This run uses the ASAP7 PDK with modified .lib files. The gates' delay, capacitance and power values were changed, so the results differ from those of the original ASAP7. The other PDK files (.lef, .gds, wire RC) are unchanged.

--- config.mk ---
export PLATFORM = asap7
export DESIGN_NAME = sort_fifo
export DESIGN_NICKNAME = d
export VERILOG_FILES = /design/src/rtl/sort_pkg.sv /design/src/rtl/sort_fifo_ptr.sv /design/src/rtl/sort_fifo.sv
export SDC_FILE = /design/constraint.sdc
export NUM_CORES = 1
export LEC_CHECK = 0
export ABC_AREA = 1
export CAP_MARGIN = 0
export CORE_ASPECT_RATIO = 0.5
export CORE_MARGIN = 3
export CORE_UTILIZATION = 60
export CORNER = TC
export CTS_CLUSTER_DIAMETER = 5
export DETAILED_ROUTE_END_ITERATION = 8
export DONT_BUFFER_PORTS = 1
export GPL_TIMING_DRIVEN = 0
export PLACE_DENSITY = 0.78
export SYNTH_ARGS = -nofsm -noshare
export SYNTH_HDL_FRONTEND = slang
export SYNTH_SLANG_ARGS = --single-unit
export TC_NLDM_LIB_FILES = /design/modified/asap7sc7p5t_AO_RVT_TT_nldm_211120.lib /design/modified/asap7sc7p5t_INVBUF_RVT_TT_nldm_220122.lib /design/modified/asap7sc7p5t_OA_RVT_TT_nldm_211120.lib /design/modified/asap7sc7p5t_SIMPLE_RVT_TT_nldm_211120.lib /design/modified/asap7sc7p5t_SEQ_RVT_TT_nldm_220123.lib
--- constraint.sdc ---
# times in ps, capacitances in fF
create_clock -name clk -period 605 [get_ports clk]
set_clock_uncertainty 5 [all_clocks]
set_input_delay 90.75 -clock clk [delete_from_list [all_inputs] [get_ports clk]]
set_output_delay 90.75 -clock clk [all_outputs]
set_load 1 [all_outputs]
--- src/rtl/sort_pkg.sv ---
// Shared sorter constants: key width and default FIFO depth used by the input
// buffer, the sort FIFO and the merge stages.
package sort_pkg;

  localparam int unsigned KEY_W             = 32;
  localparam int unsigned FIFO_DEPTH        = 16;
  localparam int unsigned FIFO_AFULL_MARGIN = 2;

endpackage : sort_pkg

--- src/rtl/sort_fifo_ptr.sv ---
// One FIFO pointer with a wrap bit above the index bits, an increment enable
// and a synchronous active-low reset.
module sort_fifo_ptr #(
  parameter int unsigned AW = 4
) (
  input  logic        clk,
  input  logic        rst_n,
  input  logic        inc_i,
  output logic [AW:0] ptr_o
);

  logic [AW:0] ptr_q;
  logic [AW:0] ptr_d;

  // next pointer value: advance by one when enabled, wrapping naturally
  always_comb begin
    if (inc_i) begin
      ptr_d = ptr_q + {{AW{1'b0}}, 1'b1};
    end else begin
      ptr_d = ptr_q;
    end
  end

  // pointer register
  always_ff @(posedge clk) begin
    if (!rst_n) begin
      ptr_q <= '0;
    end else begin
      ptr_q <= ptr_d;
    end
  end

  assign ptr_o = ptr_q;

endmodule : sort_fifo_ptr

--- src/rtl/sort_fifo.sv ---
// First-word-fall-through key FIFO between the sorter input buffer and the
// first merge stage, with occupancy and sticky overflow/underflow flags.
module sort_fifo
  import sort_pkg::*;
#(
  parameter int unsigned WIDTH        = KEY_W,
  parameter int unsigned DEPTH        = FIFO_DEPTH,
  parameter int unsigned AFULL_MARGIN = FIFO_AFULL_MARGIN
) (
  input  logic                     clk,
  input  logic                     rst_n,
  input  logic [WIDTH-1:0]         din,
  input  logic                     enq,
  input  logic                     deq,
  output logic [WIDTH-1:0]         dout,
  output logic                     full,
  output logic                     afull,
  output logic                     empty,
  output logic [$clog2(DEPTH):0]   cnt,
  output logic                     ovf,
  output logic                     udf
);

  localparam int unsigned AW       = $clog2(DEPTH);
  localparam logic [AW:0] AFULL_TH = (AW+1)'(DEPTH - AFULL_MARGIN);

  logic [WIDTH-1:0] mem_q [DEPTH];
  logic [AW:0]      wp_ptr_s;
  logic [AW:0]      rp_ptr_s;
  logic             full_s;
  logic             empty_s;
  logic             push_s;
  logic             pop_s;
  logic             ovf_q;
  logic             ovf_d;
  logic             udf_q;
  logic             udf_d;

  // Equal index bits with differing wrap bits distinguishes full from empty.
  assign full_s  = (wp_ptr_s[AW-1:0] == rp_ptr_s[AW-1:0]) && (wp_ptr_s[AW] != rp_ptr_s[AW]);
  assign empty_s = (wp_ptr_s == rp_ptr_s);
  assign push_s  = rst_n && enq && !full_s;
  assign pop_s   = rst_n && deq && !empty_s;

  sort_fifo_ptr #(.AW(AW)) wp (
    .clk   (clk),
    .rst_n (rst_n),
    .inc_i (push_s),
    .ptr_o (wp_ptr_s)
  );

  sort_fifo_ptr #(.AW(AW)) rp (
    .clk   (clk),
    .rst_n (rst_n),
    .inc_i (pop_s),
    .ptr_o (rp_ptr_s)
  );

  // key storage, deliberately not reset
  always_ff @(posedge clk) begin
    if (push_s) begin
      mem_q[wp_ptr_s[AW-1:0]] <= din;
    end
  end

  // sticky error flags: enq while full, deq while empty
  always_comb begin
    ovf_d = ovf_q;
    udf_d = udf_q;
    if (enq && full_s) begin
      ovf_d = 1'b1;
    end else begin
      ovf_d = ovf_q;
    end
    if (deq && empty_s) begin
      udf_d = 1'b1;
    end else begin
      udf_d = udf_q;
    end
  end

  // sticky flag registers, cleared only by reset
  always_ff @(posedge clk) begin
    if (!rst_n) begin
      ovf_q <= 1'b0;
      udf_q <= 1'b0;
    end else begin
      ovf_q <= ovf_d;
      udf_q <= udf_d;
    end
  end

  assign cnt   = wp_ptr_s - rp_ptr_s;
  assign full  = full_s;
  assign empty = empty_s;
  assign afull = (cnt >= AFULL_TH);
  assign ovf   = ovf_q;
  assign udf   = udf_q;
  assign dout  = empty_s ? {WIDTH{1'b0}} : mem_q[rp_ptr_s[AW-1:0]];

endmodule : sort_fifo

--- asap7_excerpts/config.mk ---
# From asap7/config.mk (excerpt)
# A value set with ?= is a default, which the design's own settings replace.
export DONT_USE_CELLS          = *x1p*_ASAP7* *xp*_ASAP7*
export DONT_USE_CELLS          += SDF* ICG*
export IO_PLACER_H             ?= M4
export IO_PLACER_V             ?= M5
export PLACE_DENSITY ?= 0.60
export MIN_ROUTING_LAYER       ?= M2
export MIN_CLK_ROUTING_LAYER   ?= M4
export MAX_ROUTING_LAYER       ?= M7
--- asap7_excerpts/tech.lef ---
# From asap7/lef/asap7_tech_1x_201209.lef (excerpt)
LAYER M1
  TYPE ROUTING ;
  DIRECTION VERTICAL ;
  PITCH 0.036 ;
  WIDTH 0.018 ;
END M1
LAYER M2
  TYPE ROUTING ;
  DIRECTION HORIZONTAL ;
  WIDTH 0.018 ;
  PITCH 0.045 0.036 ;
END M2
LAYER M3
  TYPE ROUTING ;
  DIRECTION VERTICAL ;
  PITCH 0.036 ;
  WIDTH 0.018 ;
END M3
LAYER M4
  TYPE ROUTING ;
  DIRECTION HORIZONTAL ;
  PITCH 0.048 ;
  WIDTH 0.024 ;
END M4
LAYER M5
  TYPE ROUTING ;
  DIRECTION VERTICAL ;
  PITCH 0.048 ;
  WIDTH 0.024 ;
END M5
LAYER M6
  TYPE ROUTING ;
  DIRECTION HORIZONTAL ;
  PITCH 0.064 ;
  WIDTH 0.032 ;
END M6
LAYER M7
  TYPE ROUTING ;
  DIRECTION VERTICAL ;
  PITCH 0.064 ;
  WIDTH 0.032 ;
  TYPE ROUTING ;
  DIRECTION VERTICAL ;
END M7
# From asap7/lef/asap7sc7p5t_28_R_1x_220121a.lef (excerpt)
SITE asap7sc7p5t
  CLASS CORE ;
  SIZE 0.054 BY 0.270 ;
END asap7sc7p5t
--- asap7_excerpts/setRC.tcl ---
# From asap7/setRC.tcl (excerpt)
# kohm/um and fF/um, for estimates until the routed wires are extracted.
set_layer_rc -layer M2 -resistance 4.62311E-02 -capacitance 1.84542E-01
set_layer_rc -layer M3 -resistance 3.63251E-02 -capacitance 1.53955E-01
set_layer_rc -layer M4 -resistance 2.03083E-02 -capacitance 1.89434E-01
set_layer_rc -layer M5 -resistance 1.93005E-02 -capacitance 1.71593E-01
set_layer_rc -layer M6 -resistance 1.18619E-02 -capacitance 1.76146E-01
set_layer_rc -layer M7 -resistance 1.25311E-02 -capacitance 1.47030E-01
set_wire_rc -signal -resistance 3.23151E-02 -capacitance 1.73323E-01
set_wire_rc -clock -resistance 5.13971E-02 -capacitance 1.44549E-01
--- asap7_excerpts/modified/cells.lib ---
/* Modified .lib (not the original ASAP7 values) */
/* Excerpt of the modified library that the flow read. It holds, for a selection of cell families,
   the type with the most total area after synthesis of run 1. It also covers part of the worst
   setup path after synthesis of run 1. Some of that path's arcs have their delay table, with only
   the index points near the path's slews and loads. The other tables are samples, cut to their
   first index points. All files have the units and conditions of the first. Other cells, attributes
   and tables are omitted. */
/* /design/modified/asap7sc7p5t_AO_RVT_TT_nldm_211120.lib (modified) */
library (asap7sc7p5t_AO_RVT_TT_nldm_211120) {
  delay_model : table_lookup;
  capacitive_load_unit (1,ff);
  leakage_power_unit : "1pW";
  time_unit : "1ps";
  voltage_unit : "1V";
  nom_voltage : 0.7;
  lu_table_template (delay_template_7x7_x1) {
    variable_1 : input_net_transition;
    variable_2 : total_output_net_capacitance;
  }
  power_lut_template (power_template_7x7_x1) {
    variable_1 : input_transition_time;
    variable_2 : total_output_net_capacitance;
  }
  cell (AO31x2_ASAP7_75t_R) {
    area : 0.23328;
    pin (Y) {
      direction : output;
      function : "(A1 * A2 * A3) + (B)";
      timing () {
        related_pin : "A1";
        timing_sense : positive_unate;
        timing_type : combinational;
        cell_rise (delay_template_7x7_x1) {
          index_1 ("40, 80");
          index_2 ("5.76, 11.52, 23.04");
          values ( \
            "40.3828, 52.357, 75.6062", \
            "47.0662, 59.1587, 82.6531" \
          );
        }
      }
    }
    pin (A1) {
      direction : input;
      capacitance : 1.11864;
    }
    pin (A2) {
      direction : input;
      capacitance : 1.04125;
    }
    pin (A3) {
      direction : input;
      capacitance : 1.03086;
    }
    pin (B) {
      direction : input;
      capacitance : 0.920893;
    }
  }
  cell (AOI21x1_ASAP7_75t_R) {
    area : 0.11664;
    leakage_power () {
      value : 157.429;
    }
    pin (Y) {
      direction : output;
      function : "(!A1 * !B) + (!A2 * !B)";
      internal_power () {
        related_pin : "B";
        when : "(!A1 * !A2)";
        rise_power (power_template_7x7_x1) {
          index_1 ("5, 10, 20");
          index_2 ("0.36, 0.72, 1.44");
          values ( \
            "0.268876, 0.27306, 0.278165", \
            "0.262787, 0.26799, 0.272698", \
            "0.262509, 0.262444, 0.264078" \
          );
        }
      }
    }
    pin (A1) {
      direction : input;
      capacitance : 1.12365;
    }
    pin (A2) {
      direction : input;
      capacitance : 0.972922;
    }
    pin (B) {
      direction : input;
      capacitance : 1.14571;
    }
  }
}
/* /design/modified/asap7sc7p5t_INVBUF_RVT_TT_nldm_220122.lib (modified) */
library (asap7sc7p5t_INVBUF_RVT_TT_nldm_211120) {
  lu_table_template (delay_template_7x7_x1) {
    variable_1 : input_net_transition;
    variable_2 : total_output_net_capacitance;
  }
  power_lut_template (power_template_7x7_x1) {
    variable_1 : input_transition_time;
    variable_2 : total_output_net_capacitance;
  }
  cell (BUFx12f_ASAP7_75t_R) {
    area : 0.26244;
    pin (Y) {
      direction : output;
      function : "A";
      timing () {
        related_pin : "A";
        timing_sense : positive_unate;
        timing_type : combinational;
        cell_rise (delay_template_7x7_x1) {
          index_1 ("20, 40, 80");
          index_2 ("5.76, 11.52, 23.04, 46.08");
          values ( \
            "26.858, 30.2809, 36.2722, 47.3621", \
            "33.3325, 36.8442, 42.9566, 54.0923", \
            "42.2314, 45.8895, 52.0481, 63.2475" \
          );
        }
      }
    }
    pin (A) {
      direction : input;
      capacitance : 2.97546;
    }
  }
  cell (BUFx2_ASAP7_75t_R) {
    area : 0.0729;
    leakage_power () {
      value : 241.474;
    }
    pin (Y) {
      direction : output;
      function : "A";
    }
    pin (A) {
      direction : input;
      capacitance : 0.678534;
    }
  }
  cell (INVx1_ASAP7_75t_R) {
    area : 0.04374;
    leakage_power () {
      value : 94.1322;
    }
    pin (Y) {
      direction : output;
      function : "!A";
      timing () {
        related_pin : "A";
        timing_sense : negative_unate;
        timing_type : combinational;
        cell_rise (delay_template_7x7_x1) {
          index_1 ("80, 160");
          index_2 ("2.88, 5.76");
          values ( \
            "46.4888, 65.1835", \
            "63.6732, 89.725" \
          );
        }
      }
      internal_power () {
        related_pin : "A";
        rise_power (power_template_7x7_x1) {
          index_1 ("5, 10");
          index_2 ("0.72, 1.44");
          values ( \
            "0.162912, 0.167174", \
            "0.155758, 0.159779" \
          );
        }
      }
    }
    pin (A) {
      direction : input;
      capacitance : 0.77491;
    }
  }
}
/* /design/modified/asap7sc7p5t_OA_RVT_TT_nldm_211120.lib (modified) */
library (asap7sc7p5t_OA_RVT_TT_nldm_211120) {
  lu_table_template (delay_template_7x7_x1) {
    variable_1 : input_net_transition;
    variable_2 : total_output_net_capacitance;
  }
  cell (OAI21x1_ASAP7_75t_R) {
    area : 0.11664;
    leakage_power () {
      value : 282.972;
    }
    pin (Y) {
      direction : output;
      function : "(!A1 * !A2) + (!B)";
      timing () {
        related_pin : "A1";
        timing_sense : negative_unate;
        timing_type : combinational;
        cell_rise (delay_template_7x7_x1) {
          index_1 ("5, 10");
          index_2 ("0.72, 1.44");
          values ( \
            "14.051, 17.9267", \
            "16.1141, 20.0287" \
          );
        }
      }
    }
    pin (A1) {
      direction : input;
      capacitance : 1.00116;
    }
    pin (A2) {
      direction : input;
      capacitance : 0.857247;
    }
    pin (B) {
      direction : input;
      capacitance : 1.12562;
    }
  }
}
/* /design/modified/asap7sc7p5t_SIMPLE_RVT_TT_nldm_211120.lib (modified) */
library (asap7sc7p5t_SIMPLE_RVT_TT_nldm_211120) {
  lu_table_template (delay_template_7x7_x1) {
    variable_1 : input_net_transition;
    variable_2 : total_output_net_capacitance;
  }
  cell (AND2x2_ASAP7_75t_R) {
    area : 0.08748;
    leakage_power () {
      value : 236.662;
    }
    pin (Y) {
      direction : output;
      function : "(A * B)";
      timing () {
        related_pin : "A";
        timing_sense : positive_unate;
        timing_type : combinational;
        cell_rise (delay_template_7x7_x1) {
          index_1 ("5, 10, 20");
          index_2 ("1.44, 2.88, 5.76");
          values ( \
            "24.3308, 28.8174, 36.6124", \
            "25.8474, 30.3205, 38.1455", \
            "28.738, 33.2034, 41.0084" \
          );
        }
      }
    }
    pin (A) {
      direction : input;
      capacitance : 0.570325;
    }
    pin (B) {
      direction : input;
      capacitance : 0.62106;
    }
  }
  cell (FAx1_ASAP7_75t_R) {
    area : 0.20412;
    leakage_power () {
      value : 505.01;
    }
    pin (CON) {
      direction : output;
      function : "(!A * !B) + (!A * !CI) + (!B * !CI)";
      timing () {
        related_pin : "A";
        timing_sense : negative_unate;
        timing_type : combinational;
        cell_rise (delay_template_7x7_x1) {
          index_1 ("5, 10, 20");
          index_2 ("0.72, 1.44, 2.88");
          values ( \
            "31.8641, 41.2112, 59.8034", \
            "34.5182, 43.9546, 62.524", \
            "39.2675, 48.6921, 67.3354" \
          );
        }
      }
    }
    pin (SN) {
      direction : output;
      function : "(A * B * !CI) + (A * !B * CI) + (!A * B * CI) + (!A * !B * !CI)";
    }
    pin (A) {
      direction : input;
      capacitance : 1.71734;
    }
    pin (B) {
      direction : input;
      capacitance : 1.87691;
    }
    pin (CI) {
      direction : input;
      capacitance : 1.40479;
    }
  }
  cell (NAND2x1_ASAP7_75t_R) {
    area : 0.08748;
    leakage_power () {
      value : 243.599;
    }
    pin (Y) {
      direction : output;
      function : "(!A) + (!B)";
      timing () {
        related_pin : "B";
        timing_sense : negative_unate;
        timing_type : combinational;
        cell_fall (delay_template_7x7_x1) {
          index_1 ("40, 80");
          index_2 ("0.72, 1.44");
          values ( \
            "18.7104, 24.5038", \
            "23.1726, 31.0125" \
          );
        }
      }
    }
    pin (A) {
      direction : input;
      capacitance : 1.04959;
    }
    pin (B) {
      direction : input;
      capacitance : 1.04975;
    }
  }
  cell (NOR3x2_ASAP7_75t_R) {
    area : 0.2916;
    leakage_power () {
      value : 258.573;
    }
    pin (Y) {
      direction : output;
      function : "(!A * !B * !C)";
      timing () {
        related_pin : "A";
        timing_sense : negative_unate;
        timing_type : combinational;
        cell_fall (delay_template_7x7_x1) {
          index_1 ("10, 20, 40");
          index_2 ("2.88, 5.76, 11.52");
          values ( \
            "19.8161, 27.5122, 41.9549", \
            "24.9754, 32.4819, 47.2404", \
            "32.4908, 42.4471, 57.6586" \
          );
        }
      }
    }
    pin (A) {
      direction : input;
      capacitance : 2.79599;
    }
    pin (B) {
      direction : input;
      capacitance : 2.73435;
    }
    pin (C) {
      direction : input;
      capacitance : 2.52239;
    }
  }
  cell (XOR2x2_ASAP7_75t_R) {
    area : 0.16038;
    leakage_power () {
      value : 543.2;
    }
    pin (Y) {
      direction : output;
      function : "(A * !B) + (!A * B)";
      timing () {
        related_pin : "A";
        timing_sense : positive_unate;
        timing_type : combinational;
        when : "!B";
        cell_rise (delay_template_7x7_x1) {
          index_1 ("5, 10, 20");
          index_2 ("1.44, 2.88");
          values ( \
            "28.8926, 33.7927", \
            "30.4057, 35.3024", \
            "33.2112, 38.0851" \
          );
        }
      }
    }
    pin (A) {
      direction : input;
      capacitance : 1.04975;
    }
    pin (B) {
      direction : input;
      capacitance : 1.10812;
    }
  }
}
/* /design/modified/asap7sc7p5t_SEQ_RVT_TT_nldm_220123.lib (modified) */
library (asap7sc7p5t_SEQ_RVT_TT_nldm_220123) {
  lu_table_template (delay_template_7x7) {
    variable_1 : input_net_transition;
    variable_2 : total_output_net_capacitance;
  }
  power_lut_template (passive_power_template_7x1) {
    variable_1 : input_transition_time;
  }
  cell (DFFHQNx1_ASAP7_75t_R) {
    area : 0.2916;
    leakage_power () {
      value : 461.771;
    }
    pin (QN) {
      direction : output;
      function : "IQN";
      timing () {
        related_pin : "CLK";
        timing_sense : non_unate;
        timing_type : rising_edge;
        cell_fall (delay_template_7x7) {
          index_1 ("5, 10");
          index_2 ("5.76, 11.52");
          values ( \
            "98.4923, 126.964", \
            "100.892, 129.356" \
          );
        }
      }
    }
    pin (CLK) {
      direction : input;
      capacitance : 0.545946;
      internal_power () {
        when : "(!D * !QN)";
        fall_power (passive_power_template_7x1) {
          index_1 ("5, 10");
          values ( \
            "0.80911, 0.804271" \
          );
        }
      }
    }
    pin (D) {
      direction : input;
      capacitance : 0.642645;
    }
    ff (IQN,IQNN) {
      clocked_on : "CLK";
      next_state : "!D";
    }
  }
}
The following results are with the modified .lib, not the original.
# ---- The excerpt's cells in the synthesized netlist of run 1
# cell_type n total_area_um2
set synth_cells_by_type {}
lappend synth_cells_by_type {DFFHQNx1 528 153.965}
lappend synth_cells_by_type {AOI21x1 1166 136.002}
lappend synth_cells_by_type {INVx1 544 23.795}
lappend synth_cells_by_type {BUFx2 240 17.496}
lappend synth_cells_by_type {OAI21x1 65 7.582}
lappend synth_cells_by_type {NAND2x1 25 2.187}
lappend synth_cells_by_type {NOR3x2 7 2.041}
lappend synth_cells_by_type {XOR2x2 9 1.443}
lappend synth_cells_by_type {AND2x2 6 0.525}
lappend synth_cells_by_type {BUFx12f 2 0.525}
lappend synth_cells_by_type {AO31x2 1 0.233}
lappend synth_cells_by_type {FAx1 1 0.204}
lappend synth_cells_by_type {{types not in the excerpt (12)} 644 58.845}
lappend synth_cells_by_type {{all cells} 3238 404.843}

# ---- Cell delays on the worst setup path before layout of run 1
# OpenSTA, ideal clock, no wires.
dict set report synth_path_start {
  kind {register to register}
  launch_clock_arrival_ps 0.0
}
# cell_type pins edge_in_out in_slew_ps output_load_fF arc_delay_ps
set synth_arcs {}
lappend synth_arcs {DFFHQNx1 {CLK -> QN} {rise -> fall} 0.0 7.72 105.8}
lappend synth_arcs {INVx1 {A -> Y} {fall -> rise} 90.1 3.15 50.5}
lappend synth_arcs {NAND2x1 {B -> Y} {rise -> fall} 59.0 1.12 24.6}
lappend synth_arcs {AOI21x1 {A1 -> Y} {fall -> rise} 29.9 4.04 29.6}
lappend synth_arcs {AO31x2 {A1 -> Y} {rise -> rise} 44.9 8.33 46.6}
lappend synth_arcs {BUFx12f {A -> Y} {rise -> rise} 42.4 14.71 39.1}
lappend synth_arcs {BUFx12f {A -> Y} {rise -> rise} 23.2 23.08 37.4}
lappend synth_arcs {NOR3x2 {A -> Y} {rise -> fall} 31.2 5.29 36.6}
lappend synth_arcs {BUFx3 {A -> Y} {fall -> fall} 59.7 9.72 57.9}
lappend synth_arcs {AOI21x1 {A2 -> Y} {fall -> rise} 36.4 0.64 16.8}
dict set report synth_capture {
  arrival_ps 444.8
  t_required_ps 570.2
  slack_ps 125.4
}

The following results are with the modified .lib, not the original.
==> summary.txt, run 1 <==
Worst setup path
  • Largest delay contributor family on the critical path: buffers and inverters
  • Slowest CP cell: DFFHQNx2
  • Count of buffer and inverter cells on the critical path: 3
  • Reg-to-reg slack, setup: 58 ps
  • Critical path type: reg -> out
  • CP Capture Point: dout[12]
  • R2r worst-path depth: 7
  • Cell Chain, Critical Path: BUFx3, NAND2x1, AOI21x1, AND3x1, BUFx5, BUFx12f, AOI21x1
  • Critical path fanouts, max: 10
  • Crit path from: wp.ptr_o[0]
  • CP dominant cell by count: AOI21x1
  • Worst R2R End: mem_q[9][27]
  • Worst Path Required: just over 500 ps
  • Crit. End Element: primary output
  • Largest stage delay, worst path: a little under 100 ps
  • Setup crit start kind: flip-flop
  • R2R Path Start: wp.ptr_o[2]
  • CP Depth: 7
  • CP arrival: just over 500 ps

Place
  • IO buf count: 0
  • Detailed placement HPWL: ~8600 um
  • Cell Area, Placed: just over 400 um2
  • Gpl congestion: roughly 0.65

Power
  • P_int: 2.39 mW
  • Clock share of power: around a third
  • Sequential group share of total power: 51.7%
  • LEAKAGE: 683 nW
  • Net Switching: around 0.85 mW
  • Switching Fraction: between 20% and 30%
  • Comb pwr share: a little over an eighth
  • Design Power: between 3 and 4 mW
  • Pwr dens: 7350 nW/um2
  • VDD IR-drop max: 3.18 mV

Floorplanning
  • Die W: about 43 um
  • Core ar.: between 600 and 700 um2
  • Number of cell rows: 67
  • Die ar.: 1040 um2
  • IO Pins: between 70 and 80
  • Starting density of the core: 61.0%
  • Die height: 24.4 um

Timing
  • Crit path time final: just over 600 ps
  • Final setup viols: 11
  • Hold Vio Cnt, Final: 0
  • Final period utilization: 101%
  • RSZ-0062 raised after global routing: yes
  • Final slew viol count: 0
  • Worst relative slew slack: between 40% and 50%
  • Post-route setup TNS: -25.5 ps
  • Final Worst Setup Slack: -3.66 ps
  • Max Freq: 1640 MHz
  • Worst-margin pin slew: around 170 ps

Global route
  • First-pass GRT wire length: 16500 um
  • Total congestion overflow: 0
  • GR Util All Layers: between 10% and 20%
  • Pin count of the biggest net entering global routing: 27
  • Vias in the first global route: between 20000 and 30000

Min path
  • Hold crit path type: in -> reg

CTS
  • # clock sinks: 528
  • Clock tree buffer depth: 3
  • Root Driver: BUFx8
  • CTS Buf Count: 43
  • Clock latency on the worst-skew pair: ~140 ps
  • Clk pin slew, worst setup/hold paths: between 20 and 25 ps
  • Number of H-tree levels: 2
  • CTS tree: built

Final layout
  • Fill count: 3479
  • Synth-to-layout area growth: 8.99%
  • Multi-input combinational cell area: between 200 and 250 um2
  • Layout cell share with drive strength beyond 1: between 10% and 20%
  • Ant diodes: 0
  • Design area: between 400 and 500 um2
  • Sequential Area: between 150 and 200 um2
  • Nets: 3411

Synth
  • Cell Area, Synth: 405 um2
  • Syn Inst Count: approximately 3200
  • Netlist cell types: 24
  • Count leader, synth: AOI21x1
  • Synth Warn #: 1
  • Synth top area share: between 30% and 40%
  • XOR/XNOR Fraction of Synth Area: 0.475%
  • #FFs+latches synth: about 530
  • Top_reg_cell synth: DFFHQNx1
  • Sequential-to-total area share from yosys stat: approximately two fifths
  • Post-synthesis adder-cell area fraction: 0.0504%
  • Largest area contributor in the netlist: DFFHQNx1
  • Synth top area cells: DFFHQNx1 (38%), AOI21x1 (34%), AO21x1 (11%)
  • Compound-Gate Fraction of Synth Area: 47.7%
  • Post-synthesis simple-gate area fraction: 1.89%
  • Asr flop ratio synth: 0%
  • Syn_nets: approximately 3300
  • Main combinational cell family by area after synthesis: compound AO/OA/AOI/OAI gates
  • Mean Syn Cell Area: 0.125 um2
  • Post-synth top cells: AOI21x1 (1166), INVx1 (544), DFFHQNx1 (528)

Run
  • Max Cap Viol: 0

Route
  • Via count: 30900
  • Routed Wire Length: 11600 um
  • DRC marker count from the first detailed-route iteration: approximately 620
  • # DRC: 0
  • Final ANT Viol Nets: 0
  • Avg WL per Cell: roughly 3.2 um
  • DR vias/cell: 8.65
  • DR pass1 iterations: 4

Run status
  • Outcome: complete, but fails checks
  • Failing checks: negative setup slack
flip-flops by register name, indices dropped and copies added (netlist names), named ones only:
signal / flops
mem_q: 512
rp.ptr_o: 5
wp.ptr_o: 5
ovf: 1
udf: 1
final cells by class:
| cell class | instances | area share (%) |
|---|---|---|
| multi-input combinational | 1862 | 46.0 |
| sequential | 528 | 34.9 |
| buffer | 302 | 6.24 |
| clock buffer | 55 | 3.43 |
| clock inverter | 23 | 1.22 |
| timing repair buffer | 91 | 1.69 |
| tap | 168 | 1.11 |
| inverter | 546 | 5.45 |
metrics by stage:
step	utilization [%]	hold WS, ps	std cells	setup slack, ps
final	66.5	5.34	3575	-3.66
after global routing	66.5	1.23	3575	-18.2
after CTS	66.4	0.211	3572	-6.23
after detailed placement	61.8	80.0	3406	40.3
after global placement	61.8	78.7	3406	37.4
after floorplan	-	77.8	3238	125
layout by cell type, fill, tap and decap left out, types with 4 or more instances in the layout:
cell	netlist	final
AND2x2	6	6
AO21x1	518	518
AOI21x1	1166	1166
BUFx12f	2	9
BUFx16f	0	40
BUFx2	240	262
BUFx3	42	70
BUFx4f	2	16
BUFx6f	16	39
BUFx8	0	8
CKINVDCx5p33	0	4
CKINVDCx8	0	4
DFFHQNx1	528	523
DFFHQNx2	0	5
INVx1	544	540
INVx6	0	6
NAND2x1	25	25
NOR2x1	12	11
NOR3x1	8	8
NOR3x2	7	7
OA21x2	33	33
OAI21x1	65	65
XOR2x2	9	9
what timing repair did:
item	CTS	global route
hold endpoints to repair	207	0
setup buffers	12	2
setup endpoints to repair	35	33
pin swaps	3	2
hold buffers	70	0
gates cloned	6	1
resized for setup	138	16
worst register-to-register path, stage by stage (launching register included):
cell and delay, ps:
DFFHQNx1 78, BUFx6f 39, INVx1 35, NOR2x1 57
INVx1 66, NOR3x1 109, BUFx2 100, AOI21x1 29
worst min path at each step:
| stage | startpoint | slack (ps) | endpoint | depth (start not counted) |
|---|---|---|---|---|
| after global placement | mem_q[3][10] | 79 | mem_q[3][10] | 3 |
| after detailed placement | mem_q[3][8] | 80 | mem_q[3][8] | 3 |
| after global routing | din[6] | 1 | mem_q[12][6] | 3 |
| after floorplan | mem_q[11][0] | 78 | mem_q[11][0] | 3 |
| final | din[25] | 5 | mem_q[1][25] | 3 |
| after CTS | din[6] | 0.2 | mem_q[15][6] | 3 |
routing by layer:
metal | wire, um | up-vias | GRT usage, %
M2 | 3900 | 17100 | 30.3
M6 | 17 | 2 | 0.0641
M1 | - | 11000 | -
M3 | 5250 | 2640 | 25.2
M7 | 0 | - | 0
M5 | 354 | 16 | 2.53
M4 | 2040 | 242 | 5.39
kinds of logic (layout without fill, tap and decap cells):
| logic type | after synthesis | count (layout) |
|---|---|---|
| XOR/XNOR | 12 | 12 |
| AO/OA/AOI/OAI | 1786 | 1786 |
| AND/OR/NAND/NOR | 63 | 63 |
| adder cells (fa/ha/maj) | 1 | 1 |
| flip-flops | 528 | 528 |
| buffers and inverters | 848 | 1017 |
power groups by stage:
stage               Combinational [mW]  Sequential (mW)  Clock, mW
detailed placement               0.408             1.74          0
finish                           0.438             1.68       1.13
global placement                 0.402             1.74          0
CTS                              0.433             1.68       1.12
floorplan                        0.355             1.73          0
global route                     0.456             1.68       1.16
Power figures use the tool's default switching activity.
==> run 2: changes to the inputs <==
Clock period 605 ps to 570 ps, I/O delays scaled along.
The following results are with the modified .lib, not the original.
==> summary.txt, run 2 (synthesis gave the netlist of run 1 again) <==
Place
  • IO buf count: 0 (unchanged)
  • Gpl congestion: 0.646 (unchanged)
  • DP Cell Count: 3406 (unchanged)
  • Detailed placement HPWL: 8600 um (unchanged)
  • Cell Area, Placed: 410 um2 (unchanged)
  • Post-Place Setup Slack: 10.0 ps (-30.3 ps)

Route
  • DRC marker count from the first detailed-route iteration: 666 (+7.6%)
  • DR vias/cell: 8.70 (+0.61%)
  • # DRC: 0 (unchanged)
  • Avg WL per Cell: 3.30 um (+1.9%)
  • Via count: 31400 (+1.5%)
  • DR pass1 iterations: 4 (unchanged)
  • Routed Wire Length: 11900 um (+2.7%)
  • Final ANT Viol Nets: 0 (unchanged)

Final layout
  • Fill count: 3420 (-1.7%)
  • Design area: 448 um2 (+1.6%)
  • Largest register FFs: 512 (unchanged)
  • Layout cell share with drive strength beyond 1: 16.8% (+0.84 points)
  • Ant diodes: 0 (unchanged)
  • Nets: 3442 (+0.91%)
  • Fin cells: 3606 (+0.87%)
  • Most common cell after layout, fill and taps aside: AOI21x1
  • Commonest non-fill, non-tap cells in the layout: AOI21x1 (1166), INVx1 (539), DFFHQNx1 (523)
  • Synth-to-layout area growth: 10.8%

Floorplanning
  • IO Pins: 78 (unchanged)
  • Die ar.: 1040 um2 (unchanged)
  • Core ar.: 663 um2 (unchanged)
  • Starting density of the core: 61.0% (unchanged)
  • Die height: 24.4 um (unchanged)
  • Number of cell rows: 67 (unchanged)
  • Die W: 42.7 um (unchanged)

Run status
  • Failing checks: negative setup slack
  • Outcome: complete, but fails checks

Power
  • VDD IR-drop max: 3.43 mV (+7.7%)
  • Pwr dens: 7730 nW/um2 (+5.3%)
  • LEAKAGE: 714 nW (+4.6%)

Global route
  • Total congestion overflow: 0 (unchanged)
  • First-pass GRT wire length: 16600 um (+0.48%)
  • GR Util All Layers: 13.1% (+0.065 points)
  • Vias in the first global route: 26700 (+0.11%)
  • Pin count of the biggest net entering global routing: 27 (unchanged)

Worst setup path
  • Worst Path Required: 480 ps (-30 ps)
  • Largest delay contributor family on the critical path: buffers and inverters
  • Slowest CP cell: DFFHQNx2
  • Count of buffer and inverter cells on the critical path: 4 (+1)
  • CP arrival: 503 ps (-10 ps)
  • Critical path fanouts, max: 10 (unchanged)
  • Cell Chain, Critical Path: BUFx6f, INVx8, BUFx12f, BUFx12f, AO21x1, AO21x1, AOI21x1, OAI21x1, AOI21x1
  • Worst R2R End: mem_q[10][25]
  • Critical path type: reg -> out
  • R2r worst-path depth: 10 (+3)
  • R2R Path Start: wp.ptr_o[0]
  • Largest stage delay, worst path: 82 ps (-16 ps)
  • Reg-to-reg slack, setup: 17 ps (-42 ps)
  • Setup crit start kind: flip-flop
  • Crit. End Element: primary output

Min path
  • Hold crit path type: in -> reg
  • Hold Path End: mem_q[15][22]
  • Hold Path Depth: 4 (+1)
  • Hold_sp: din[22]

Timing
  • RSZ-0062 raised after global routing: yes
  • Crit path time final: a little under 600 ps
  • Post-route setup TNS: -635 ps (-610 ps)
  • Max Freq: roughly 1700 MHz
  • Worst-margin pin slew: 178 ps (+7.12 ps)
  • Worst relative slew slack: 44.4% (-2.2 points)
  • Hold Vio Cnt, Final: 0 (unchanged)
  • Final Worst Setup Slack: -23.7 ps (-20.0 ps)
  • Final period utilization: 104%
  • Final slew viol count: 0 (unchanged)
  • Final setup viols: 34 (+23)

CTS
  • # clock sinks: 528 (unchanged)
  • Root Driver: BUFx8
  • CTS tree: built
  • Clock tree buffer depth: 3 (unchanged)
  • Clk pin slew, worst setup/hold paths: 24 ps (about the same)
  • CTS Buf Count: 43 (unchanged)
  • Clock latency on the worst-skew pair: 145 ps (about the same)
  • Number of H-tree levels: 2 (unchanged)

Run
  • Max Cap Viol: 0 (unchanged)
==> run 2: cell count changes in the layout (fill, tap and decap cells not counted), moves of 4 or more <==
cell     delta
BUFx4f      -4
BUFx2       -4
BUFx3      +10
BUFx6f      +8
BUFx12f    +21
==> run 2: metal layers <==
layer | share of wire (%) | GRT usage (%) | wire length (um)
M7 | 0 | 0 | 0
M4 | 18 | 5.45 | 2140
M2 | 34 | 30.3 | 3990
M6 | 0.093 | 0.0641 | 11
M5 | 3.3 | 2.69 | 395
M3 | 45 | 25.3 | 5350
==> run 2: stage by stage <==
| step | power, mW | hold slack [ps] | util (%) |
|---|---|---|---|
| 2_1_floorplan | 2.21 | 77.8 | - |
| 3_3_place_gp | 2.27 | 78.7 | 61.8 |
| 6_report | 3.47 | 1.26 | 67.6 |
| 3_5_place_dp | 2.28 | 80.0 | 61.8 |
| 5_1_grt | 3.52 | 1.20 | 67.6 |
| 4_1_cts | 3.43 | 0.287 | 66.6 |
==> run 2: worst max-delay path by stage <==
| stage | startpoint | to | cells after the start |
|---|---|---|---|
| 4_1_cts | wp.ptr_o[0] | afull | 5 |
| 5_1_grt | wp.ptr_o[0] | afull | 5 |
| 6_report | flip-flop | dout[7] | 9 |
| 2_1_floorplan | wp.ptr_o[1] | mem_q[7][11] | 9 |
| 3_3_place_gp | flip-flop | dout[0] | 8 |
| 3_5_place_dp | wp.ptr_o[1] | mem_q[10][28] | 5 |
==> run 2: what timing repair did <==
action | in CTS | in global routing
setup buffers | 13 | 12
gates resized for setup | 143 | 106
pin swaps | 3 | 33
endpoints found under the hold margin | 208 | 2
endpoints found under the setup margin | 37 | 35
gates cloned | 6 | 11
hold buffers | 79 | 1
==> run 2: power breakdown <==
group / internal, mW / switching (mW) / total [mW]
registers: 1.73 / 0.0512 / 1.78
logic: 0.210 / 0.283 / 0.493
clock network: 0.620 / 0.577 / 1.20
total: 2.56 / 0.911 / 3.47
==> run 2: area by class of cell <==
class | instances | area [um2] | share of cell area, %
multi-input cells | 1862 | 203 | 45.3
flip-flops and latches | 528 | 154 | 34.3
plain buffers | 302 | 30.1 | 6.70
inverters | 546 | 24.1 | 5.37
clock buffers | 55 | 15.1 | 3.37
repair buffers | 122 | 11.9 | 2.65
clock inverters | 23 | 5.38 | 1.20
well taps | 168 | 4.90 | 1.09
==> run 2: worst register-to-register path, stage delays in order (launching register included) <==
cell and delay [ps]:
DFFHQNx2 97, INVx3 25, BUFx3 31, NAND2x1 20
AOI21x1 26, BUFx3 32, AO31x2 42, BUFx12f 46
NOR3x1 74, BUFx2 99, AOI21x1 29
==> run 3: changes to the inputs <==
Settings changed: MAX_ROUTING_LAYER set to M5.
The following results are with the modified .lib, not the original.
==> summary.txt, run 3 (synthesis gave the netlist of run 1 again) <==
Place
  • IO buf count: 0 (unchanged)
  • Detailed placement HPWL: 8600 um (unchanged)
  • Gpl congestion: 0.730 (+13%)
  • DP Cell Count: 3406 (unchanged)

Floorplanning
  • Starting density of the core: 61.0% (unchanged)
  • Core ar.: 663 um2 (unchanged)
  • Number of cell rows: 67 (unchanged)
  • IO Pins: 78 (unchanged)
  • Die height: 24.4 um (unchanged)
  • Die ar.: 1040 um2 (unchanged)
  • Die W: 42.7 um (unchanged)

Final layout
  • Layout cell share with drive strength beyond 1: 16.3% (-0.55 points)
  • Final Core Density: 66.8% (-0.78 points)
  • Fill count: 3460 (+1.2%)
  • Nets: 3422 (-0.58%)
  • Ant diodes: 0 (unchanged)
  • Largest register FFs: 512 (unchanged)
  • Sequential Area: 154 um2 (unchanged)
  • Synth-to-layout area growth: 9.49%
  • Multi-input combinational cell area: 203 um2 (about the same)
  • Commonest non-fill, non-tap cells in the layout: AOI21x1 (1166), INVx1 (539), DFFHQNx1 (523)
  • Most common cell after layout, fill and taps aside: AOI21x1
  • Fin cells: 3586 (-0.55%)

Power
  • Pwr dens: 7780 nW/um2 (+0.53%)
  • P_int: 2.54 mW (-0.57%)
  • Clock share of power: 34.7% (+0.2 points)
  • Comb pwr share: 13.7% (-0.5 points)
  • Net Switching: 0.904 mW (-0.82%)
  • Design Power: 3.45 mW (-0.63%)
  • Switching Fraction: 26.2% (-0.049 points)
  • LEAKAGE: 691 nW (-3.2%)
  • VDD IR-drop max: 3.43 mV (+0.21%)
  • Sequential group share of total power: 51.6% (+0.3 points)

Min path
  • Hold Path End: mem_q[15][22]
  • Hold_sp: din[22]
  • Hold crit path type: in -> reg
  • Hold Path Depth: 4 (unchanged)

CTS
  • Number of H-tree levels: 2 (unchanged)
  • Root Driver: BUFx8
  • Clock tree buffer depth: 3 (unchanged)
  • Clk pin slew, worst setup/hold paths: 23 ps (about the same)
  • # clock sinks: 528 (unchanged)
  • CTS tree: built
  • CTS Buf Count: 43 (unchanged)
  • Clock latency on the worst-skew pair: 147 ps (about the same)

Run status
  • Outcome: complete, but fails checks
  • Failing checks: negative setup slack

Timing
  • Worst-margin pin slew: 177 ps (-0.530 ps)
  • Crit path time final: 604 ps (+10.8 ps)
  • Hold Vio Cnt, Final: 0 (unchanged)
  • Worst hold slack: 2.02 ps (+0.756 ps)
  • Final Worst Setup Slack: -34.5 ps (-10.8 ps)
  • Final setup viols: 34 (unchanged)
  • RSZ-0062 raised after global routing: yes
  • Worst relative slew slack: 44.6% (+0.17 points)
  • Max Freq: 1650 MHz (-1.8%)
  • Final period utilization: 106% (+1.9 points)
  • Final slew viol count: 0 (unchanged)

Route
  • # DRC: 0 (unchanged)
  • Final ANT Viol Nets: 0 (unchanged)
  • DR vias/cell: 8.61 (-1.1%)
  • DR pass1 iterations: 4 (unchanged)
  • Routed Wire Length: 11700 um (-1.7%)
  • DRC marker count from the first detailed-route iteration: 653 (-2.0%)
  • Via count: 30900 (-1.6%)
  • Avg WL per Cell: 3.26 um (-1.2%)

Global route
  • First-pass GRT wire length: 16600 um (+0.11%)
  • M3 GRT Util: 25.2% (-0.068 points)
  • M2 usage: 30.5% (+0.17 points)
  • GR Util All Layers: 17.0% (+3.9 points)
  • Pin count of the biggest net entering global routing: 27 (unchanged)
  • GRT busiest layer: M2
  • Total congestion overflow: 0 (unchanged)
  • Vias in the first global route: 26600 (-0.22%)
  • M4 Track Usage GR: 5.33% (-0.11 points)

Worst setup path
  • Worst Path Required: 480 ps (about the same)
  • Worst R2R End: mem_q[9][26]
  • CP arrival: 514 ps (+11 ps)
  • R2R Path Start: wp.ptr_o[2]
  • Crit path from: wp.ptr_o[0]
  • Critical path type: reg -> out
  • Crit. End Element: primary output
  • Critical path fanouts, max: 3 (-7)
  • Setup crit start kind: flip-flop
  • Reg-to-reg slack, setup: 25 ps (+8 ps)
  • R2r worst-path depth: 7 (-3)

Run
  • Max Cap Viol: 0 (unchanged)
-- run 3: worst max-delay path by stage --
| stage | endpoint | slack, ps | cells after the start |
|---|---|---|---|
| 6_report | afull | -34 | 5 |
| 5_1_grt | afull | -54 | 5 |
| 4_1_cts | afull | -36 | 5 |
| 3_5_place_dp | mem_q[10][28] | 10 | 5 |
| 3_3_place_gp | dout[0] | 8 | 8 |
| 2_1_floorplan | mem_q[7][11] | 90 | 9 |
-- run 3: worst max-delay path: stages (launching register included) --
cell	delay (ps)
DFFHQNx2	97
INVx3	26
NOR2x2	25
FAx1	138
AND2x2	57
AO21x1	25
-- run 3: repair_timing --
| action | in CTS | in global routing |
|---|---|---|
| pin swaps | 3 | 9 |
| setup buffers | 13 | 1 |
| gates resized for setup | 143 | 37 |
| cloned | 6 | 2 |
| hold buffers | 79 | 1 |
| hold endpoints to repair | 208 | 1 |
| endpoints found under the setup margin | 37 | 35 |
-- run 3: layout make-up --
type                       count  area share [%]
clock buffer                  55            3.41
multi-input combinational   1862            45.7
tap                          168            1.11
timing repair buffer         102            1.93
sequential                   528            34.7
inverter                     546            5.44
clock inverter                23            1.21
buffer                       302            6.40
-- run 3: power by group through the flow --
stage                     logic, mW  registers (mW)  clock network (mW)
after floorplan               0.377            1.84                   0
after global placement        0.427            1.84                   0
after detailed placement      0.433            1.84                   0
after CTS                     0.463            1.78                1.19
after global routing          0.490            1.78                1.23
final                         0.472            1.78                1.20
-- run 3: routing by layer --
| metal | routed length, um | vias to the layer above |
|---|---|---|
| M7 | 0 | - |
| M6 | 0 | 0 |
| M5 | 416 | 0 |
| M4 | 2030 | 268 |
| M3 | 5270 | 2629 |
| M2 | 3960 | 17000 |
| M1 | - | 11000 |
-- run 3: per-stage QoR --
stage | cell area, um2 | TNS, ps | setup slack [ps]
floorplan | 405 | 0 | 90.4
global placement | 410 | 0 | 7.60
detailed placement | 410 | 0 | 9.95
CTS | 441 | -891 | -36.2
global route | 443 | -1272 | -54.4
finish | 443 | -800 | -34.5
